$ cat config.mk
export PLATFORM = asap7
export DESIGN_NAME = rom_loader
export DESIGN_NICKNAME = d
export VERILOG_FILES = /design/src/rtl/rom_loader.sv
export SDC_FILE = /design/constraint.sdc
export NUM_CORES = 1
export LEC_CHECK = 0
export BUFFER_PORTS_ARGS = -buffer_cell BUFx3_ASAP7_75t_R
export CAP_MARGIN = 0
export CORE_ASPECT_RATIO = 0.6
export CORE_UTILIZATION = 50
export CORNER = BC
export DETAILED_ROUTE_END_ITERATION = 10
export PLACE_DENSITY = 0.71
export RECOVER_POWER = 25
export SYNTH_ARGS = -nofsm -noshare
export SYNTH_HDL_FRONTEND = slang
export SYNTH_SLANG_ARGS = --single-unit
$ cat constraint.sdc
# times in ps, capacitances in fF
create_clock -name clock -period 320 [get_ports clock]
set_input_delay 48 -clock clock [delete_from_list [all_inputs] [get_ports clock]]
set_output_delay 48 -clock clock [all_outputs]
set_load 10 [all_outputs]
$ cat src/rtl/rom_loader.sv
`default_nettype none
// ============================================================================
// Module   : rom_loader
// Purpose  : Receives a framed program image over UART 8N1 (0x55, L, 4*L data
//            bytes, checksum). It packs the bytes into 32-bit words and writes
//            each word over a classic Wishbone bus into ROM backdoor storage.
// Options  : ROM_LOADER_READBACK_EN - read each word back after its write and
//            flag a mismatch as a checksum/readback error.
// Revision : 1.0 - initial release
// ============================================================================
module rom_loader #(
    parameter int          CLKS_PER_BIT = 16,
    parameter logic [31:0] BASE_ADDR    = 32'h0,
    parameter logic [31:0] ADDR_STRIDE  = 32'h1
) (
    input  logic        clock,
    input  logic        reset,
    input  logic        rx,
    output logic [31:0] data_o,
    output logic [31:0] addr_o,
    output logic        cyc_o,
    output logic        strobe_o,
    output logic        we_o,
    input  logic [31:0] data_i,
    input  logic        ack_i,
    output logic        busy,
    output logic        done,
    output logic        error,
    output logic [1:0]  err_code
);

    localparam int                 c_CNT_W   = $clog2(CLKS_PER_BIT);
    localparam logic [c_CNT_W-1:0] c_HALF_M1 = c_CNT_W'(CLKS_PER_BIT / 2 - 1);
    localparam logic [c_CNT_W-1:0] c_FULL_M1 = c_CNT_W'(CLKS_PER_BIT - 1);
    localparam logic [7:0]         c_SYNC    = 8'h55;

    localparam logic [1:0] c_U_IDLE  = 2'd0;
    localparam logic [1:0] c_U_START = 2'd1;
    localparam logic [1:0] c_U_DATA  = 2'd2;
    localparam logic [1:0] c_U_STOP  = 2'd3;

    localparam logic [2:0] c_ST_IDLE  = 3'd0;
    localparam logic [2:0] c_ST_LEN   = 3'd1;
    localparam logic [2:0] c_ST_DATA  = 3'd2;
    localparam logic [2:0] c_ST_WRITE = 3'd3;
    localparam logic [2:0] c_ST_CSUM  = 3'd4;
`ifdef ROM_LOADER_READBACK_EN
    localparam logic [2:0] c_ST_READ  = 3'd5;
    localparam logic [2:0] c_ST_LAST  = c_ST_READ;
`else
    localparam logic [2:0] c_ST_LAST  = c_ST_WRITE;
`endif

    localparam logic [1:0] c_ERR_FRAME   = 2'd1;
    localparam logic [1:0] c_ERR_OVERRUN = 2'd2;
    localparam logic [1:0] c_ERR_CSUM    = 2'd3;

    logic               r_rx_meta, r_rx_sync, r_rx_prev;
    logic [1:0]         r_u_state;
    logic [c_CNT_W-1:0] r_bit_cnt;
    logic [2:0]         r_bit_idx;
    logic [7:0]         r_shift;
    logic               r_byte_done, r_frame_err;
    logic [7:0]         r_hold_data;
    logic               r_hold_valid;
    logic [2:0]         r_state, w_state_next, w_after_word;
    logic [31:0]        r_word, r_addr;
    logic [1:0]         r_byte_idx;
    logic [7:0]         r_sum;
    logic [8:0]         r_words_left;
    logic               r_cyc, r_we;
    logic               r_busy, r_done, r_error;
    logic [1:0]         r_err_code;
    logic               w_in_bus, w_consume, w_overrun, w_ack, w_final_ack;
    logic               w_rb_err, w_abort;

    // Two-flop synchroniser plus a delayed copy for falling-edge detection
    always_ff @(posedge clock) begin
        if (reset) begin
            r_rx_meta <= 1'b1;
            r_rx_sync <= 1'b1;
            r_rx_prev <= 1'b1;
        end else begin
            r_rx_meta <= rx;
            r_rx_sync <= r_rx_meta;
            r_rx_prev <= r_rx_sync;
        end
    end

    // UART receiver: validate start bit at half-bit, then sample mid-bit LSB first
    always_ff @(posedge clock) begin
        if (reset) begin
            r_u_state   <= c_U_IDLE;
            r_bit_cnt   <= '0;
            r_bit_idx   <= '0;
            r_shift     <= '0;
            r_byte_done <= 1'b0;
            r_frame_err <= 1'b0;
        end else begin
            r_byte_done <= 1'b0;
            r_frame_err <= 1'b0;
            case (r_u_state)
                c_U_IDLE: begin
                    if (r_rx_prev && !r_rx_sync) begin
                        r_u_state <= c_U_START;
                        r_bit_cnt <= '0;
                    end
                end
                c_U_START: begin
                    if (r_bit_cnt == c_HALF_M1) begin
                        r_bit_cnt <= '0;
                        r_bit_idx <= '0;
                        r_u_state <= r_rx_sync ? c_U_IDLE : c_U_DATA;
                    end else begin
                        r_bit_cnt <= r_bit_cnt + 1'b1;
                    end
                end
                c_U_DATA: begin
                    if (r_bit_cnt == c_FULL_M1) begin
                        r_bit_cnt <= '0;
                        r_shift   <= {r_rx_sync, r_shift[7:1]};
                        r_bit_idx <= r_bit_idx + 1'b1;
                        if (r_bit_idx == 3'd7) begin
                            r_u_state <= c_U_STOP;
                        end
                    end else begin
                        r_bit_cnt <= r_bit_cnt + 1'b1;
                    end
                end
                default: begin
                    if (r_bit_cnt == c_FULL_M1) begin
                        r_bit_cnt   <= '0;
                        r_byte_done <= r_rx_sync;
                        r_frame_err <= !r_rx_sync;
                        r_u_state   <= c_U_IDLE;
                    end else begin
                        r_bit_cnt <= r_bit_cnt + 1'b1;
                    end
                end
            endcase
        end
    end

    // The FSM leaves bytes in the holding register only while a bus cycle is pending
`ifdef ROM_LOADER_READBACK_EN
    assign w_in_bus = (r_state == c_ST_WRITE) || (r_state == c_ST_READ);
    assign w_rb_err = w_final_ack && (data_i != r_word);
`else
    logic w_unused_data_i;
    assign w_unused_data_i = ^data_i;
    assign w_in_bus = (r_state == c_ST_WRITE);
    assign w_rb_err = 1'b0;
`endif

    assign w_consume    = r_hold_valid && !w_in_bus;
    assign w_overrun    = r_byte_done && r_hold_valid && !w_consume;
    assign w_ack        = r_cyc && ack_i;
    assign w_final_ack  = w_ack && (r_state == c_ST_LAST);
    assign w_abort      = r_frame_err || w_overrun || w_rb_err;
    assign w_after_word = (r_words_left == 9'd1) ? c_ST_CSUM : c_ST_DATA;

    // One-byte holding register; flushed on abort so stale bytes cannot start a frame
    always_ff @(posedge clock) begin
        if (reset) begin
            r_hold_valid <= 1'b0;
            r_hold_data  <= '0;
        end else if (w_abort) begin
            r_hold_valid <= 1'b0;
        end else if (r_byte_done) begin
            r_hold_valid <= 1'b1;
            r_hold_data  <= r_shift;
        end else if (w_consume) begin
            r_hold_valid <= 1'b0;
        end
    end

    // Frame FSM state register
    always_ff @(posedge clock) begin
        if (reset) begin
            r_state <= c_ST_IDLE;
        end else begin
            r_state <= w_state_next;
        end
    end

    // Frame FSM next-state logic; any error returns to IDLE
    always_comb begin
        w_state_next = r_state;
        if (w_abort) begin
            w_state_next = c_ST_IDLE;
        end else begin
            case (r_state)
                c_ST_IDLE:  if (w_consume && r_hold_data == c_SYNC) w_state_next = c_ST_LEN;
                c_ST_LEN:   if (w_consume) w_state_next = c_ST_DATA;
                c_ST_DATA:  if (w_consume && r_byte_idx == 2'd3) w_state_next = c_ST_WRITE;
`ifdef ROM_LOADER_READBACK_EN
                c_ST_WRITE: if (w_ack) w_state_next = c_ST_READ;
                c_ST_READ:  if (w_ack) w_state_next = w_after_word;
`else
                c_ST_WRITE: if (w_ack) w_state_next = w_after_word;
`endif
                c_ST_CSUM:  if (w_consume) w_state_next = c_ST_IDLE;
                default:    w_state_next = c_ST_IDLE;
            endcase
        end
    end

    // Datapath, bus handshake and sticky status; an aborted bus cycle still waits for ack
    always_ff @(posedge clock) begin
        if (reset) begin
            r_word       <= '0;
            r_addr       <= BASE_ADDR;
            r_byte_idx   <= '0;
            r_sum        <= '0;
            r_words_left <= '0;
            r_cyc        <= 1'b0;
            r_we         <= 1'b0;
            r_busy       <= 1'b0;
            r_done       <= 1'b0;
            r_error      <= 1'b0;
            r_err_code   <= '0;
        end else begin
            if (w_ack) begin
                r_cyc <= 1'b0;
                r_we  <= 1'b0;
            end
`ifdef ROM_LOADER_READBACK_EN
            if (r_state == c_ST_READ && !r_cyc && !w_abort) begin
                r_cyc <= 1'b1;
                r_we  <= 1'b0;
            end
`endif
            if (w_final_ack) begin
                r_addr       <= r_addr + ADDR_STRIDE;
                r_words_left <= r_words_left - 1'b1;
            end
            if (w_consume && !w_abort) begin
                case (r_state)
                    c_ST_IDLE: begin
                        if (r_hold_data == c_SYNC) begin
                            r_busy     <= 1'b1;
                            r_done     <= 1'b0;
                            r_error    <= 1'b0;
                            r_err_code <= '0;
                        end
                    end
                    c_ST_LEN: begin
                        r_words_left <= (r_hold_data == 8'd0) ? 9'd256 : {1'b0, r_hold_data};
                        r_addr       <= BASE_ADDR;
                        r_byte_idx   <= '0;
                        r_sum        <= '0;
                    end
                    c_ST_DATA: begin
                        r_word[{r_byte_idx, 3'b000} +: 8] <= r_hold_data;
                        r_sum      <= r_sum + r_hold_data;
                        r_byte_idx <= r_byte_idx + 1'b1;
                        if (r_byte_idx == 2'd3) begin
                            r_cyc <= 1'b1;
                            r_we  <= 1'b1;
                        end
                    end
                    c_ST_CSUM: begin
                        r_busy <= 1'b0;
                        if (r_hold_data == r_sum) begin
                            r_done <= 1'b1;
                        end else begin
                            r_error    <= 1'b1;
                            r_err_code <= c_ERR_CSUM;
                        end
                    end
                    default: ;
                endcase
            end
            if (w_abort) begin
                r_busy     <= 1'b0;
                r_done     <= 1'b0;
                r_error    <= 1'b1;
                r_err_code <= r_frame_err ? c_ERR_FRAME :
                              (w_overrun ? c_ERR_OVERRUN : c_ERR_CSUM);
            end
        end
    end

    assign data_o   = r_word;
    assign addr_o   = r_addr;
    assign cyc_o    = r_cyc;
    assign strobe_o = r_cyc;
    assign we_o     = r_we;
    assign busy     = r_busy;
    assign done     = r_done;
    assign error    = r_error;
    assign err_code = r_err_code;

endmodule
`default_nettype wire
$ cat asap7_excerpts/config.mk
# Some lines of asap7/config.mk
# A value set with ?= is a default, which the design's own settings replace.
export DONT_USE_CELLS          = *x1p*_ASAP7* *xp*_ASAP7*
export DONT_USE_CELLS          += SDF* ICG*
export IO_PLACER_H             ?= M4
export IO_PLACER_V             ?= M5
export PLACE_DENSITY ?= 0.60
export MIN_ROUTING_LAYER       ?= M2
export MIN_CLK_ROUTING_LAYER   ?= M4
export MAX_ROUTING_LAYER       ?= M7
$ cat asap7_excerpts/tech.lef
# Some lines of asap7/lef/asap7_tech_1x_201209.lef
LAYER M2
  TYPE ROUTING ;
  DIRECTION HORIZONTAL ;
  WIDTH 0.018 ;
  PITCH 0.045 0.036 ;
END M2
LAYER M3
  TYPE ROUTING ;
  DIRECTION VERTICAL ;
  PITCH 0.036 ;
  WIDTH 0.018 ;
END M3
LAYER M4
  TYPE ROUTING ;
  DIRECTION HORIZONTAL ;
  PITCH 0.048 ;
  WIDTH 0.024 ;
END M4
LAYER M5
  TYPE ROUTING ;
  DIRECTION VERTICAL ;
  PITCH 0.048 ;
  WIDTH 0.024 ;
END M5
LAYER M6
  TYPE ROUTING ;
  DIRECTION HORIZONTAL ;
  PITCH 0.064 ;
  WIDTH 0.032 ;
END M6
LAYER M7
  TYPE ROUTING ;
  DIRECTION VERTICAL ;
  PITCH 0.064 ;
  WIDTH 0.032 ;
  TYPE ROUTING ;
  DIRECTION VERTICAL ;
END M7
# Some lines of asap7/lef/asap7sc7p5t_28_R_1x_220121a.lef
SITE asap7sc7p5t
  CLASS CORE ;
  SIZE 0.054 BY 0.270 ;
END asap7sc7p5t
$ cat asap7_excerpts/setRC.tcl
# Some lines of asap7/setRC.tcl
# Resistance in kohm and capacitance in fF, per um of wire. Final timing uses extracted values instead.
set_layer_rc -layer M2 -resistance 4.62311E-02 -capacitance 1.84542E-01
set_layer_rc -layer M3 -resistance 3.63251E-02 -capacitance 1.53955E-01
set_layer_rc -layer M4 -resistance 2.03083E-02 -capacitance 1.89434E-01
set_layer_rc -layer M5 -resistance 1.93005E-02 -capacitance 1.71593E-01
set_layer_rc -layer M6 -resistance 1.18619E-02 -capacitance 1.76146E-01
set_layer_rc -layer M7 -resistance 1.25311E-02 -capacitance 1.47030E-01
set_wire_rc -signal -resistance 3.23151E-02 -capacitance 1.73323E-01
set_wire_rc -clock -resistance 5.13971E-02 -capacitance 1.44549E-01
$ cat asap7_excerpts/cells.lib
/* Excerpt of the cell library that the flow read, with its values unchanged. It holds, for a
   selection of cell families, the type with the most total area after synthesis (run 1). It also
   covers part of the worst setup path after synthesis (run 1). Some of that path's arcs have their
   delay table, in full. Of an arc's conditions, only those that set its delay on the path are kept.
   The other tables are samples, cut to their first index points. Units and nominal conditions, the
   same in each file, are given once. Other cells, attributes and tables are omitted. */
/* asap7/lib/NLDM/asap7sc7p5t_INVBUF_RVT_FF_nldm_220122.lib.gz */
library (asap7sc7p5t_INVBUF_RVT_FF_nldm_211120) {
  delay_model : table_lookup;
  capacitive_load_unit (1,ff);
  leakage_power_unit : "1pW";
  time_unit : "1ps";
  voltage_unit : "1V";
  nom_temperature : 0;
  nom_voltage : 0.77;
  operating_conditions (PVT_0P77V_0C) {
    process : 1;
    temperature : 0;
    voltage : 0.77;
  }
  cell (INVx1_ASAP7_75t_R) {
    area : 0.04374;
    leakage_power () {
      value : 32.6162;
    }
    pin (Y) {
      direction : output;
      function : "!A";
    }
    pin (A) {
      direction : input;
      capacitance : 0.683716;
      rise_capacitance : 0.683678;
      fall_capacitance : 0.683716;
    }
  }
}
/* asap7/lib/NLDM/asap7sc7p5t_OA_RVT_FF_nldm_211120.lib.gz */
library (asap7sc7p5t_OA_RVT_FF_nldm_211120) {
  lu_table_template (delay_template_7x7_x1) {
    variable_1 : input_net_transition;
    variable_2 : total_output_net_capacitance;
  }
  cell (OA211x2_ASAP7_75t_R) {
    area : 0.11664;
    leakage_power () {
      value : 109.87;
    }
    pin (Y) {
      direction : output;
      function : "(A1 * B * C) + (A2 * B * C)";
      timing () {
        related_pin : "C";
        timing_sense : positive_unate;
        timing_type : combinational;
        when : "(A1 * !A2 * B)";
        cell_rise (delay_template_7x7_x1) {
          index_1 ("5, 10, 20, 40, 80, 160, 320");
          index_2 ("1.44, 2.88, 5.76, 11.52, 23.04, 46.08, 92.16");
          values ( \
            "20.1835, 23.0649, 27.8431, 36.1717, 51.6975, 82.0928, 142.643", \
            "20.9652, 23.8461, 28.6242, 36.9499, 52.4882, 82.8829, 143.434", \
            "22.3236, 25.1895, 29.9572, 38.2883, 53.8233, 84.2175, 144.767", \
            "24.4322, 27.3578, 32.189, 40.579, 56.1296, 86.5249, 147.072", \
            "27.3216, 30.3027, 35.2311, 43.6809, 59.3364, 89.784, 150.368", \
            "30.6664, 33.7956, 38.8973, 47.5049, 63.2031, 93.6622, 154.339", \
            "32.2496, 35.7184, 41.1162, 50.001, 65.8788, 96.4261, 157.123" \
          );
        }
      }
    }
    pin (A1) {
      direction : input;
      capacitance : 0.541166;
      rise_capacitance : 0.536639;
      fall_capacitance : 0.541166;
    }
    pin (A2) {
      direction : input;
      capacitance : 0.570419;
      rise_capacitance : 0.570067;
      fall_capacitance : 0.570419;
    }
    pin (B) {
      direction : input;
      capacitance : 0.437017;
      rise_capacitance : 0.437017;
      fall_capacitance : 0.430291;
    }
    pin (C) {
      direction : input;
      capacitance : 0.447261;
      rise_capacitance : 0.447261;
      fall_capacitance : 0.439142;
    }
  }
}
/* asap7/lib/NLDM/asap7sc7p5t_SIMPLE_RVT_FF_nldm_211120.lib.gz */
library (asap7sc7p5t_SIMPLE_RVT_FF_nldm_250407) {
  lu_table_template (delay_template_7x7) {
    variable_1 : input_net_transition;
    variable_2 : total_output_net_capacitance;
  }
  cell (NAND2x1_ASAP7_75t_R) {
    area : 0.08748;
    cell_leakage_power : 73.0228;
    leakage_power () {
      value : 73.0228;
    }
    pin (Y) {
      direction : output;
      function : "(!A) + (!B)";
    }
    pin (A) {
      direction : input;
      capacitance : 1.07898;
      rise_capacitance : 1.07898;
      fall_capacitance : 1.04531;
    }
    pin (B) {
      direction : input;
      capacitance : 1.08055;
      rise_capacitance : 1.07894;
      fall_capacitance : 1.08055;
    }
  }
  cell (OR3x1_ASAP7_75t_R) {
    area : 0.08748;
    pin (Y) {
      direction : output;
      function : "(A) + (B) + (C)";
      timing () {
        related_pin : "B";
        timing_sense : positive_unate;
        timing_type : combinational;
        cell_rise (delay_template_7x7) {
          index_1 ("5, 10, 20, 40, 80, 160, 320");
          index_2 ("0.72, 1.44, 2.88, 5.76, 11.52, 23.04, 46.08");
          values ( \
            "10.465, 12.5457, 16.4576, 24.0728, 39.1847, 69.3395, 129.615", \
            "11.9354, 14.0183, 17.9308, 25.5572, 40.6779, 70.8408, 131.114", \
            "14.0867, 16.209, 20.1569, 27.7995, 42.9295, 73.0971, 133.374", \
            "16.8454, 18.9615, 22.9153, 30.5989, 45.7668, 75.9396, 136.217", \
            "20.1797, 22.368, 26.316, 33.9728, 49.1718, 79.4249, 139.688", \
            "23.7771, 26.1307, 30.156, 37.7724, 52.9694, 83.2089, 143.625", \
            "26.5073, 29.2337, 33.5727, 41.271, 56.4909, 86.7424, 147.119" \
          );
        }
      }
    }
    pin (A) {
      direction : input;
      capacitance : 0.653695;
      rise_capacitance : 0.653695;
      fall_capacitance : 0.652467;
    }
    pin (B) {
      direction : input;
      capacitance : 0.613187;
      rise_capacitance : 0.60146;
      fall_capacitance : 0.613187;
    }
    pin (C) {
      direction : input;
      capacitance : 0.646268;
      rise_capacitance : 0.633163;
      fall_capacitance : 0.646268;
    }
  }
}
/* asap7/lib/NLDM/asap7sc7p5t_SEQ_RVT_FF_nldm_220123.lib */
library (asap7sc7p5t_SEQ_RVT_FF_nldm_220123) {
  power_lut_template (passive_power_template_7x1) {
    variable_1 : input_transition_time;
  }
  cell (DFFHQNx1_ASAP7_75t_R) {
    area : 0.2916;
    leakage_power () {
      value : 150.698;
    }
    pin (QN) {
      direction : output;
      function : "IQN";
    }
    pin (CLK) {
      direction : input;
      capacitance : 0.52201;
      rise_capacitance : 0.517449;
      fall_capacitance : 0.52201;
      internal_power () {
        when : "(!D * !QN)";
        fall_power (passive_power_template_7x1) {
          index_1 ("5, 10, 20");
          values ( \
            "0.729938, 0.724046, 0.718802" \
          );
        }
      }
    }
    pin (D) {
      direction : input;
      capacitance : 0.62135;
      rise_capacitance : 0.62135;
      fall_capacitance : 0.619256;
    }
    ff (IQN,IQNN) {
      clocked_on : "CLK";
      next_state : "!D";
    }
  }
}
# The excerpt's cells in the synthesized netlist (run 1)
[synth_cells_by_type] lib_cell="DFFHQNx1" n=124 area_um2=36.158
[synth_cells_by_type] lib_cell="OA211x2" n=56 area_um2=6.532
[synth_cells_by_type] lib_cell="NAND2x1" n=68 area_um2=5.949
[synth_cells_by_type] lib_cell="INVx1" n=108 area_um2=4.724
[synth_cells_by_type] lib_cell="OR3x1" n=41 area_um2=3.587
[synth_cells_by_type] lib_cell="types not in the excerpt (33)" n=317 area_um2=33.126
[synth_cells_by_type] lib_cell="all cells" n=714 area_um2=90.075

# Cell delays on the worst setup path before layout (run 1)
# Ideal clock, no wire load.
[synth_launch] path_type="register to register" launch_clock_arrival_ps=0.0
[synth_arcs] lib_cell="DFFHQNx1" arc="CLK->QN" edge_in_out="rise->fall" input_transition_ps=0.0 fanout=1 output_load_fF=0.58 arc_delay_ps=30.0 out_arrival_ps=30.0
[synth_arcs] lib_cell="BUFx2" arc="A->Y" edge_in_out="fall->fall" input_transition_ps=12.0 fanout=9 output_load_fF=7.75 arc_delay_ps=24.0 out_arrival_ps=54.0
[synth_arcs] lib_cell="OR2x2" arc="A->Y" edge_in_out="fall->fall" input_transition_ps=22.1 fanout=1 output_load_fF=1.65 arc_delay_ps=20.8 out_arrival_ps=74.8
[synth_arcs] lib_cell="FAx1" arc="CI->CON" edge_in_out="fall->rise" input_transition_ps=9.0 fanout=2 output_load_fF=2.72 arc_delay_ps=25.3 out_arrival_ps=100.1
[synth_arcs] lib_cell="FAx1" arc="CI->CON" edge_in_out="rise->fall" input_transition_ps=48.2 fanout=2 output_load_fF=2.00 arc_delay_ps=27.6 out_arrival_ps=127.7
[synth_arcs] lib_cell="MAJx2" arc="C->Y" edge_in_out="fall->fall" input_transition_ps=36.4 fanout=1 output_load_fF=1.08 arc_delay_ps=25.9 out_arrival_ps=153.5
[synth_arcs] lib_cell="MAJx2" arc="C->Y" edge_in_out="fall->fall" input_transition_ps=8.3 fanout=2 output_load_fF=2.15 arc_delay_ps=21.6 out_arrival_ps=175.2
[synth_arcs] lib_cell="MAJx2" arc="C->Y" edge_in_out="fall->fall" input_transition_ps=11.0 fanout=1 output_load_fF=1.08 arc_delay_ps=20.4 out_arrival_ps=195.6
[synth_arcs] lib_cell="OAI21x1" arc="A2->Y" edge_in_out="fall->rise" input_transition_ps=8.3 fanout=2 output_load_fF=1.69 arc_delay_ps=10.9 out_arrival_ps=206.5
[synth_arcs] lib_cell="OA211x2" arc="C->Y" edge_in_out="rise->rise" input_transition_ps=15.8 fanout=1 output_load_fF=0.60 arc_delay_ps=20.1 out_arrival_ps=226.6
[synth_arcs] lib_cell="OR3x1" arc="B->Y" edge_in_out="rise->rise" input_transition_ps=7.9 fanout=1 output_load_fF=0.62 arc_delay_ps=11.0 out_arrival_ps=237.6
[synth_capture] arrival_ps=237.6 t_required_ps=305.0 path_slack_ps=67.3

==> results of run 1 <==
[final timing paths]
check                                   to  depth (start not counted)  slack [ps]
worst min register to register   r_rx_sync                          1          31
worst max register to register  addr_o[31]                          6          54
worst max-delay path            addr_o[31]                          6          54
worst min-delay path             r_rx_meta                          3           6
[placed cells by master, fill, tap and decap left out, types with 15 or more instances in the layout]
cell / synthesis / routed
OR2x2: 15 / 15
BUFx10: 0 / 16
INVx1: 108 / 108
OR4x1: 17 / 17
AND2x2: 32 / 32
BUFx3: 1 / 49
OR3x1: 41 / 41
DFFHQNx1: 124 / 124
NAND2x1: 68 / 68
AND3x1: 36 / 36
OA211x2: 56 / 56
AO21x1: 19 / 19
AOI21x1: 17 / 17
BUFx2: 44 / 35
XNOR2x2: 17 / 17
NOR2x1: 20 / 20
OA21x2: 21 / 21
[power by group]
part           total, mW  leakage (nW)  internal [mW]  switching (mW)
Sequential         0.603          20.4          0.592          0.0103
Combinational     0.0485          46.7         0.0229          0.0256
Clock              0.787          6.00          0.535           0.252
[metrics by stage]
stage / power (mW) / util, % / hold WS [ps]
2_1_floorplan: 0.666 / - / 30.4
3_3_place_gp: 0.668 / 54.2 / 30.9
3_5_place_dp: 0.669 / 54.2 / 30.7
6_report: 1.44 / 57.6 / 5.88
4_1_cts: 1.44 / 57.8 / 8.38
5_1_grt: 1.47 / 57.6 / 2.80
[Yosys cell counts (2+ instances only)]
| master | number |
|---|---|
| NOR3x1 | 2 |
| XOR2x2 | 9 |
| XNOR2x1 | 7 |
| OA21x2 | 21 |
| OR2x2 | 15 |
| AND4x1 | 8 |
| OAI21x1 | 14 |
| MAJx2 | 6 |
| OR4x2 | 3 |
| NAND2x1 | 68 |
| DFFHQNx1 | 124 |
| OR3x1 | 41 |
| NOR2x1 | 20 |
| AOI21x1 | 17 |
| AND5x1 | 2 |
| OR4x1 | 17 |
| AO221x1 | 2 |
| AND3x1 | 36 |
| OR5x1 | 12 |
| AND2x2 | 32 |
| XNOR2x2 | 17 |
| AO21x1 | 19 |
| FAx1 | 2 |
| OA211x2 | 56 |
| BUFx2 | 44 |
| INVx1 | 108 |
[routing by layer]
| layer | routed length, microns | vias up | global-route usage [%] |
|---|---|---|---|
| M1 | - | 2488 | - |
| M2 | 711 | 3397 | 21.5 |
| M3 | 717 | 407 | 15.1 |
| M4 | 179 | 80 | 3.55 |
| M5 | 60 | 2 | 2.92 |
| M6 | 3 | 0 | 0 |
| M7 | 0 | - | 0 |
[kinds of logic (layout without fill, tap and decap cells)]
| logic type | Yosys count | in the layout |
|---|---|---|
| buffers and inverters | 154 | 224 |
| DFF | 124 | 124 |
| adders and majority gates | 8 | 8 |
| xor gates and xnor gates | 33 | 33 |
| and+or+nand+nor | 260 | 260 |
| AOI/OAI and AO/OA | 135 | 135 |
[worst max-delay path, cell delays in order, from the launching register on]
cell,delay [ps]
DFFHQNx1,49
OR5x1,38
OR5x1,34
OR4x2,49
OR5x1,39
XNOR2x2,22
AND2x2,14
[sequential cells by signal, indices dropped and copies added, names as in the netlist, 2 cells and up]
register,count
err_code,2
addr_o,32
r_shift,8
r_bit_cnt,4
r_u_state,2
r_sum,8
r_byte_idx,2
r_bit_idx,3
r_state,3
r_words_left,9
r_hold_data,8
data_o,32
[final cells by class]
type | count | area, sq um | area share [%]
timing repair buffer | 84 | 6.84 | 6.70
clock buffer | 29 | 6.08 | 5.96
sequential | 124 | 36.2 | 35.4
inverter | 108 | 4.72 | 4.63
multi-input combinational | 436 | 45.8 | 44.8
tap | 76 | 2.22 | 2.17
clock inverter | 3 | 0.277 | 0.271
==> impl_results.md, run 1 <==
- Grt ovf: 0
- Relative slew margins: 62.4%
- Worst clock skew: 12.0 ps
- Lkg Pwr: 73.1 nW
- Htree depth: 4
- Final ANT Viol Nets: 0
- Clock slew at reported path FFs: 11 ps
- DRT iter0 DRCs: 202
- Die span in y: 12.4 microns
- RR Startpoint: addr_o[3]
- Clock sinks: 124
- RSZ-0062 raised after global routing: no
- Avg Cell Area, Syn: 0.126 sq um
- Fin crit share: 83.1%
- Crit end category: register
- Diodes inserted: 0
- Port Buf Inserts: 75
- Total wire length: 1670 microns
- Mapped Cells: 714
- Clock Latency Late Sink: 68 ps
- Num CTS Buffers: 17
- Complex-gate fraction of the synthesized area: 16.9%
- Yosys warnings: 1
- CTS max path bufs: 2
- Slew Limit Fails: 0
- Synth top area cells: DFFHQNx1 (40%), OA211x2 (7.3%), NAND2x1 (6.6%)
- Least-Margin Pin Slew: 120 ps
- # fillers: 867
- Root buf cell: BUFx4
- Seq/Total Area, Yosys: 40.1%
- Rows: 38
- #FFs+latches synth: 124
- Pre-CTS WS: 60.7 ps
- Die Wd: 19.3 microns
- Fin. Hold Viols: 0
- Hold_buf cts: 1
- Hold Path Class: input port to register
- Worst Setup SP: addr_o[3]
- Detailed-router iteration count before antenna repair: 4
- Count of cell types in the netlist: 38
- Largest family of logic cells by synthesized area: simple AND/OR/NAND/NOR gates
- Post-synthesis simple-gate area fraction: 26.6%
- Starting Density: 50.8%
- Share of cells above drive strength 1: 35.6%
- DP HPWL: 1200 microns
- Vias/cell: 7.41
- Critical path class: register to register
- All-layer global routing usage: 8.70%
- Xor/xnor cell area share of the yosys netlist: 5.99%
- Via Count: 6,374
- Share of the synthesized area in the top cell type: 40.1%
- Max IR drop VDD: 4.61 mV
- Hold Path Origin: rx
- Number of global-route vias before repair: 5,755
- Syn nets: 752
- Max frequency: 3760 MHz
- Final nets: 809
- WL/cell: 1.94 microns
- Post-route cell area: 102 sq um
- Mapped cell area: 90.1 sq um
- Num ports: 108
- Top FF cell, synth: DFFHQNx1
- Final worst path period need: 266 ps
- DP Area: 96.1 sq um
- Adder-cell share of the synthesized area: 1.33%
- Final Setup Violations: 0
- CTS tree: built
- Worst path arrival time: 316 ps
- CTS resizes: 0
- Count of max-cap constraint violations: 0
- Core area: 177 sq um
- Post-route DRC: 0
- Largest net degree at the start of global routing: 37
- Largest fanout on the critical path: 16
- Placer Congestion: 0.601
- Post-CTS setup repair buffer count: 0
- Critical Path RT: 370 ps
- Finished Layout Cells: 860
- PwrDens: 14,100 mW/mm^2
- Outcome: completed
- Final setup margin: 54.2 ps
- Setup_tns: 0 ps
- Post-synth top area cell: DFFHQNx1
- Area grow syn2layout: 13.3%
- Placed Cells: 827
- Die area: 240 sq um
- Async S/R FF share, synth: 0%
- CP Launch Type: register
- Global-route wire length before repair: 2670 microns
No activity file was read; power rests on OpenSTA's default activity.
==> run 2, diff against run 1 <==
==> constraint.sdc (replaced) <==
# times in ps, capacitances in fF
create_clock -name clock -period 260 [get_ports clock]
set_input_delay 39 -clock clock [delete_from_list [all_inputs] [get_ports clock]]
set_output_delay 39 -clock clock [all_outputs]
set_load 10 [all_outputs]
==> run 2 against run 1 <==
Fmax up 8.0%. Non-clock buffer count up 19. Wire length up 2.8%. Global-route usage up 0.31 points. Worst setup slack worse by 40 ps. Flip-flop and latch count unchanged. Power up 24%. Final cell count up 2.2%. Die area unchanged. Via count up 0.24%. Clock skew down 7.6 ps. Register-to-register slack worse by 40 ps. Critical path type unchanged.
==> impl_results.md, run 2 (same netlist as run 1, synthesis figures left out) <==
- Outcome: completed
- Grt ovf: 0 (unchanged)
- Clock sinks: 124 (unchanged)
- Clock slew at reported path FFs: 11 ps (about the same)
- # fillers: 907 (+4.6%)
- Fin util: 58.5% (+0.96 points)
- Hold Path Class: input port to register
- CP cell instances: OR5x1 -> OR5x1 -> OR4x2 -> OR5x1 -> XNOR2x2 -> AND2x2
- Die span in y: 12.4 microns (unchanged)
- Least-Margin Pin Slew: 140 ps (+19.4 ps)
- Rows: 38 (unchanged)
- Sequential Power Share: 41.6% (-0.3 points)
- All-layer global routing usage: 9.01% (+0.31 points)
- Die Wd: 19.3 microns (unchanged)
- Post-CTS setup repair buffer count: 0 (unchanged)
- Count of max-cap constraint violations: 0 (unchanged)
- Diodes inserted: 0 (unchanged)
- Final ANT Viol Nets: 0 (unchanged)
- Final Setup Violations: 0 (unchanged)
- Commonest non-fill, non-tap cell in the layout: DFFHQNx1
- DP HPWL: 1250 microns (+3.7%)
- Critical path class: register to register
- Logic pwr share: 3.4% (about the same)
- Post-route DRC: 0 (unchanged)
- Via Count: 6,389 (+0.24%)
- Final worst path period need: 246 ps (-19.6 ps)
- Critical-path top delay cell: OR4x2
- Most common cell on crit path: OR5x1
- Max IR drop VDD: 6.64 mV (+44%)
- Max frequency: 4060 MHz (+8.0%)
- Largest net degree at the start of global routing: 52 (+41%)
- Hold_buf cts: 3 (+2)
- Reg-to-reg setup timing slack: 14 ps (-40 ps)
- Sw Share: 20.0% (-0.068 points)
- Relative slew margins: 56.3% (-6.0 points)
- DRT iter0 DRCs: 232 (+15%)
- Number of global-route vias before repair: 5,794 (+0.68%)
- Num CTS Buffers: 17 (unchanged)
- Clock power share: 55.0% (+0.3 points)
- CTS tree: built
- Htree depth: 4 (unchanged)
- Root buf cell: BUFx4
- Setup_tns: 0 ps (unchanged)
- Clock Latency Late Sink: 63 ps (-5 ps)
- RSZ-0062 raised after global routing: no
- Vias/cell: 7.27 (-1.9%)
- WL/cell: 1.96 microns (+0.59%)
- Global-route wire length before repair: 2770 microns (+3.8%)
- Placer Congestion: 0.596 (-0.78%)
- Worst clock skew: 4.33 ps (-7.63 ps)
- Critical Path RT: 314 ps (-56 ps)
- Core area: 177 sq um (unchanged)
- P_int: 1.43 mW (+24%)
- Fin. Hold Viols: 0 (unchanged)
- Total wire length: 1720 microns (+2.8%)
- Final nets: 828 (+2.3%)
- Detailed-router iteration count before antenna repair: 4 (unchanged)
- Num ports: 108 (unchanged)
- Slew Limit Fails: 0 (unchanged)
- Fin crit share: 94.7% (+12 points)
- Slowest Stage Delay on Critical Path: 49 ps (about the same)
- Lkg Pwr: 75.7 nW (+3.6%)
- Worst path arrival time: 300 ps (-15 ps)
- Largest fanout on the critical path: 16 (unchanged)
- P_sw: 357 uW (+24%)
- Port Buf Inserts: 75 (unchanged)
- Share of cells above drive strength 1: 37.1% (+1.5 points)
- CTS resizes: 0 (unchanged)
- CTS max path bufs: 2 (unchanged)
- Commonest cells after routing, fill and taps aside: DFFHQNx1 (124), INVx1 (108), NAND2x1 (68), BUFx3 (61), OA211x2 (56)
- Crit end category: register
- Hold WS: 2.67 ps (-3.21 ps)
- Starting Density: 50.8% (unchanged)
- Die area: 240 sq um (unchanged)
- CP Launch Type: register
- Area grow syn2layout: 15.2%
- PwrDens: 17,200 mW/mm^2 (+22%)
run 2: layer usage:
| metal | up-vias | global-route usage [%] | wire [microns] |
|---|---|---|---|
| M7 | - | 0 | 0 |
| M6 | 0 | 0 | 0 |
| M5 | 0 | 2.64 | 53 |
| M4 | 66 | 2.71 | 154 |
| M3 | 344 | 15.9 | 760 |
| M2 | 3454 | 23.2 | 750 |
| M1 | 2525 | - | - |
run 2: final timing paths:
| kind | cells after the start | endpoint | start |
|---|---|---|---|
| max | 6 | addr_o[21] | addr_o[5] |
| min | 3 | r_rx_meta | rx |
| max reg2reg | 6 | addr_o[21] | addr_o[5] |
| min reg2reg | 1 | r_rx_sync | r_rx_meta |
run 2: power groups by stage:
| stage | Sequential (mW) | Clock [mW] | Combinational (mW) |
|---|---|---|---|
| after floorplan | 0.757 | 0 | 0.0628 |
| after detailed placement | 0.764 | 0 | 0.0605 |
| after CTS | 0.742 | 0.989 | 0.0616 |
| final | 0.742 | 0.983 | 0.0607 |
| after global routing | 0.743 | 1.01 | 0.0636 |
| after global placement | 0.764 | 0 | 0.0593 |
run 2: final cells by class:
class / count / area [sq um] / share of cell area, %
timing repair buffer: 103 / 8.47 / 8.16
sequential: 124 / 36.2 / 34.9
multi-input combinational: 436 / 45.8 / 44.1
clock inverter: 4 / 0.321 / 0.309
inverter: 108 / 4.72 / 4.55
tap: 76 / 2.22 / 2.14
clock buffer: 28 / 6.11 / 5.89
run 2: metrics by stage:
step                power [mW]  instances  setup WS (ps)  cell area (sq um)
global placement         0.823        844           12.1               97.7
detailed placement       0.824        844           12.2               97.7
finish                    1.79        879           13.8                104
CTS                       1.79        879           14.8                104
floorplan                0.820        714           7.31               90.1
global route              1.82        879           7.71                104
run 2: critical path: cells and delay by family, from the launching register on:
family        cells  cell delay, ps
xor+xnor          1              21
flops             1              40
simple gates      5             171
==> run 3, diff against run 2 <==
--- a/config.mk
+++ b/config.mk
@@ -11,8 +11,9 @@
 export CORE_UTILIZATION = 50
 export CORNER = BC
 export DETAILED_ROUTE_END_ITERATION = 10
-export PLACE_DENSITY = 0.71
+export PLACE_DENSITY_LB_ADDON = 0.1
 export RECOVER_POWER = 25
+export SLEW_MARGIN = 30
 export SYNTH_ARGS = -nofsm -noshare
 export SYNTH_HDL_FRONTEND = slang
 export SYNTH_SLANG_ARGS = --single-unit
==> run 3 against run 2 <==
Power shrank 1.4%. Cell area hardly changed. Hold slack improved by 7.7 ps. Critical endpoint unchanged.
==> impl_results.md, run 3 (same netlist as run 1, synthesis figures left out) <==
- Fin crit share: 95.6% (+0.95 points)
- RSZ-0062 raised after global routing: no
- All-layer global routing usage: 9.26% (+0.25 points)
- PnR Total Power: 1.76 mW (-1.4%)
- Hold Path Origin: ack_i
- Clock sinks: 124 (unchanged)
- Clock slew at reported path FFs: 11 ps (about the same)
- CP cell instances: OR5x1 -> OR5x1 -> OR4x2 -> OR5x1 -> XNOR2x2 -> AND2x2
- Critical Path RT: 313 ps (about the same)
- Max IR drop VDD: 6.24 mV (-6.1%)
- Most common cell on crit path: OR5x1
- DP HPWL: 1310 microns (+4.5%)
- Area grow syn2layout: 15.1% (about the same)
- Starting Density: 50.8% (unchanged)
- WL/cell: 2.02 microns (+3.3%)
- Number of global-route vias before repair: 5,843 (+0.85%)
- # fillers: 923 (+1.8%)
- Critical path class: register to register
- Diodes inserted: 0 (unchanged)
- Htree depth: 4 (unchanged)
- Worst clock skew: 4.32 ps (-0.0121 ps)
- Clock Latency Late Sink: 63 ps (about the same)
- Root buf cell: BUFx4
- Outcome: completed
- Final nets: 831 (+0.36%)
- Relative slew margins: 67.4% (+11 points)
- Total wire length: 1780 microns (+3.4%)
- Largest fanout on the critical path: 16 (unchanged)
- RR Startpoint: addr_o[5]
- Fin. Hold Viols: 0 (unchanged)
- Register area: 36.2 sq um (unchanged)
- Via Count: 6,414 (+0.39%)
- Setup_tns: 0 ps (unchanged)
- Slowest Stage Delay on Critical Path: 49 ps (about the same)
- Die Wd: 19.3 microns (unchanged)
- PwrDens: 17,000 mW/mm^2 (-1.3%)
- Final ANT Viol Nets: 0 (unchanged)
- Crit end category: register
- Detailed-router iteration count before antenna repair: 4 (unchanged)
- Largest net degree at the start of global routing: 39 (-25%)
- Final worst path period need: 249 ps (+2.46 ps)
- Grt ovf: 0 (unchanged)
- Slew Limit Fails: 0 (unchanged)
- Critical-path top delay cell: OR4x2
- Num CTS Buffers: 17 (unchanged)
- CP Launch Type: register
- Count of max-cap constraint violations: 0 (unchanged)
- Buf/Inv on CP: 0 (unchanged)
- Hold Path Class: input port to register
- Post-route DRC: 0 (unchanged)
- Die area: 240 sq um (unchanged)
- Rows: 38 (unchanged)
- Least-Margin Pin Slew: 104 ps (-35.4 ps)
- Core area: 177 sq um (unchanged)
- DRT iter0 DRCs: 173 (-25%)
- Lkg Pwr: 75.7 nW (about the same)
- Commonest cells after routing, fill and taps aside: DFFHQNx1 (124), INVx1 (108), NAND2x1 (68), BUFx3 (64), OA211x2 (56)
- Global-route wire length before repair: 2810 microns (+1.7%)
- Num ports: 108 (unchanged)
- CTS resizes: 0 (unchanged)
- Share of cells above drive strength 1: 37.2% (+0.078 points)
- Final Setup Violations: 0 (unchanged)
- Top delay family on crit path: simple AND/OR/NAND/NOR gates
- Placer Congestion: 0.565 (-5.2%)
- Area of the multi-input gates: 45.8 sq um (unchanged)
- Port Buf Inserts: 75 (unchanged)
- Commonest non-fill, non-tap cell in the layout: DFFHQNx1
- Worst path arrival time: 302 ps (about the same)
- CTS max path bufs: 2 (unchanged)
- Die span in y: 12.4 microns (unchanged)
- Vias/cell: 7.29 (+0.28%)
- CTS tree: built
- Worst Setup SP: addr_o[5]
- Max frequency: 4020 MHz (-0.99%)
[run 3: timing repair]
item	CTS	global route
hold endpoints to repair	10	1
setup buffers	0	0
hold buffers	3	1
[run 3: path summary, 6_finish.rpt]
check | endpoint | slack [ps] | depth (start not counted)
min | cyc_o | 10 | 4
min reg2reg | r_rx_sync | 31 | 1
max reg2reg | addr_o[21] | 11 | 6
max | addr_o[21] | 11 | 6
[run 3: cell type report]
cell class | count | area share (%)
Multi-Input combinational cell | 436 | 44.1
Sequential cell | 124 | 34.9
Timing Repair Buffer | 106 | 8.35
Clock buffer | 30 | 5.96
Inverter | 108 | 4.56
Tap cell | 76 | 2.14
[run 3: where the power goes]
group	switching [mW]	internal (mW)
logic	0.0320	0.0293
registers	0.0127	0.729
clock network	0.296	0.662
total	0.341	1.42
[run 3: tightest hold or removal path: cells and delay by family]
kind	cells	cell delay (ps)
AOI/OAI and AO/OA	1	16
buffers and inverters	2	22
and+or+nand+nor	1	6
[run 3: routing by layer]
| metal | vias up | GRT usage [%] | wire [microns] |
|---|---|---|---|
| M1 | 2530 | - | - |
| M2 | 3443 | 24.5 | 829 |
| M3 | 374 | 15.7 | 744 |
| M4 | 67 | 2.83 | 153 |
| M5 | 0 | 2.76 | 50 |
| M6 | 0 | 0 | 0 |
| M7 | - | 0 | 0 |
[run 3: through the flow]
stage | instance area, sq um | util [%] | hold WS, ps | instances | setup WS [ps]
floorplan | 90.1 | - | 30.4 | 714 | 7.31
detailed placement | 97.8 | 55.2 | 30.8 | 846 | 10.4
global route | 104 | 58.5 | 7.70 | 880 | 8.06
global placement | 97.8 | 55.2 | 30.5 | 846 | 10.0
finish | 104 | 58.5 | 10.4 | 880 | 11.4
CTS | 104 | 58.8 | 0.787 | 879 | 14.1
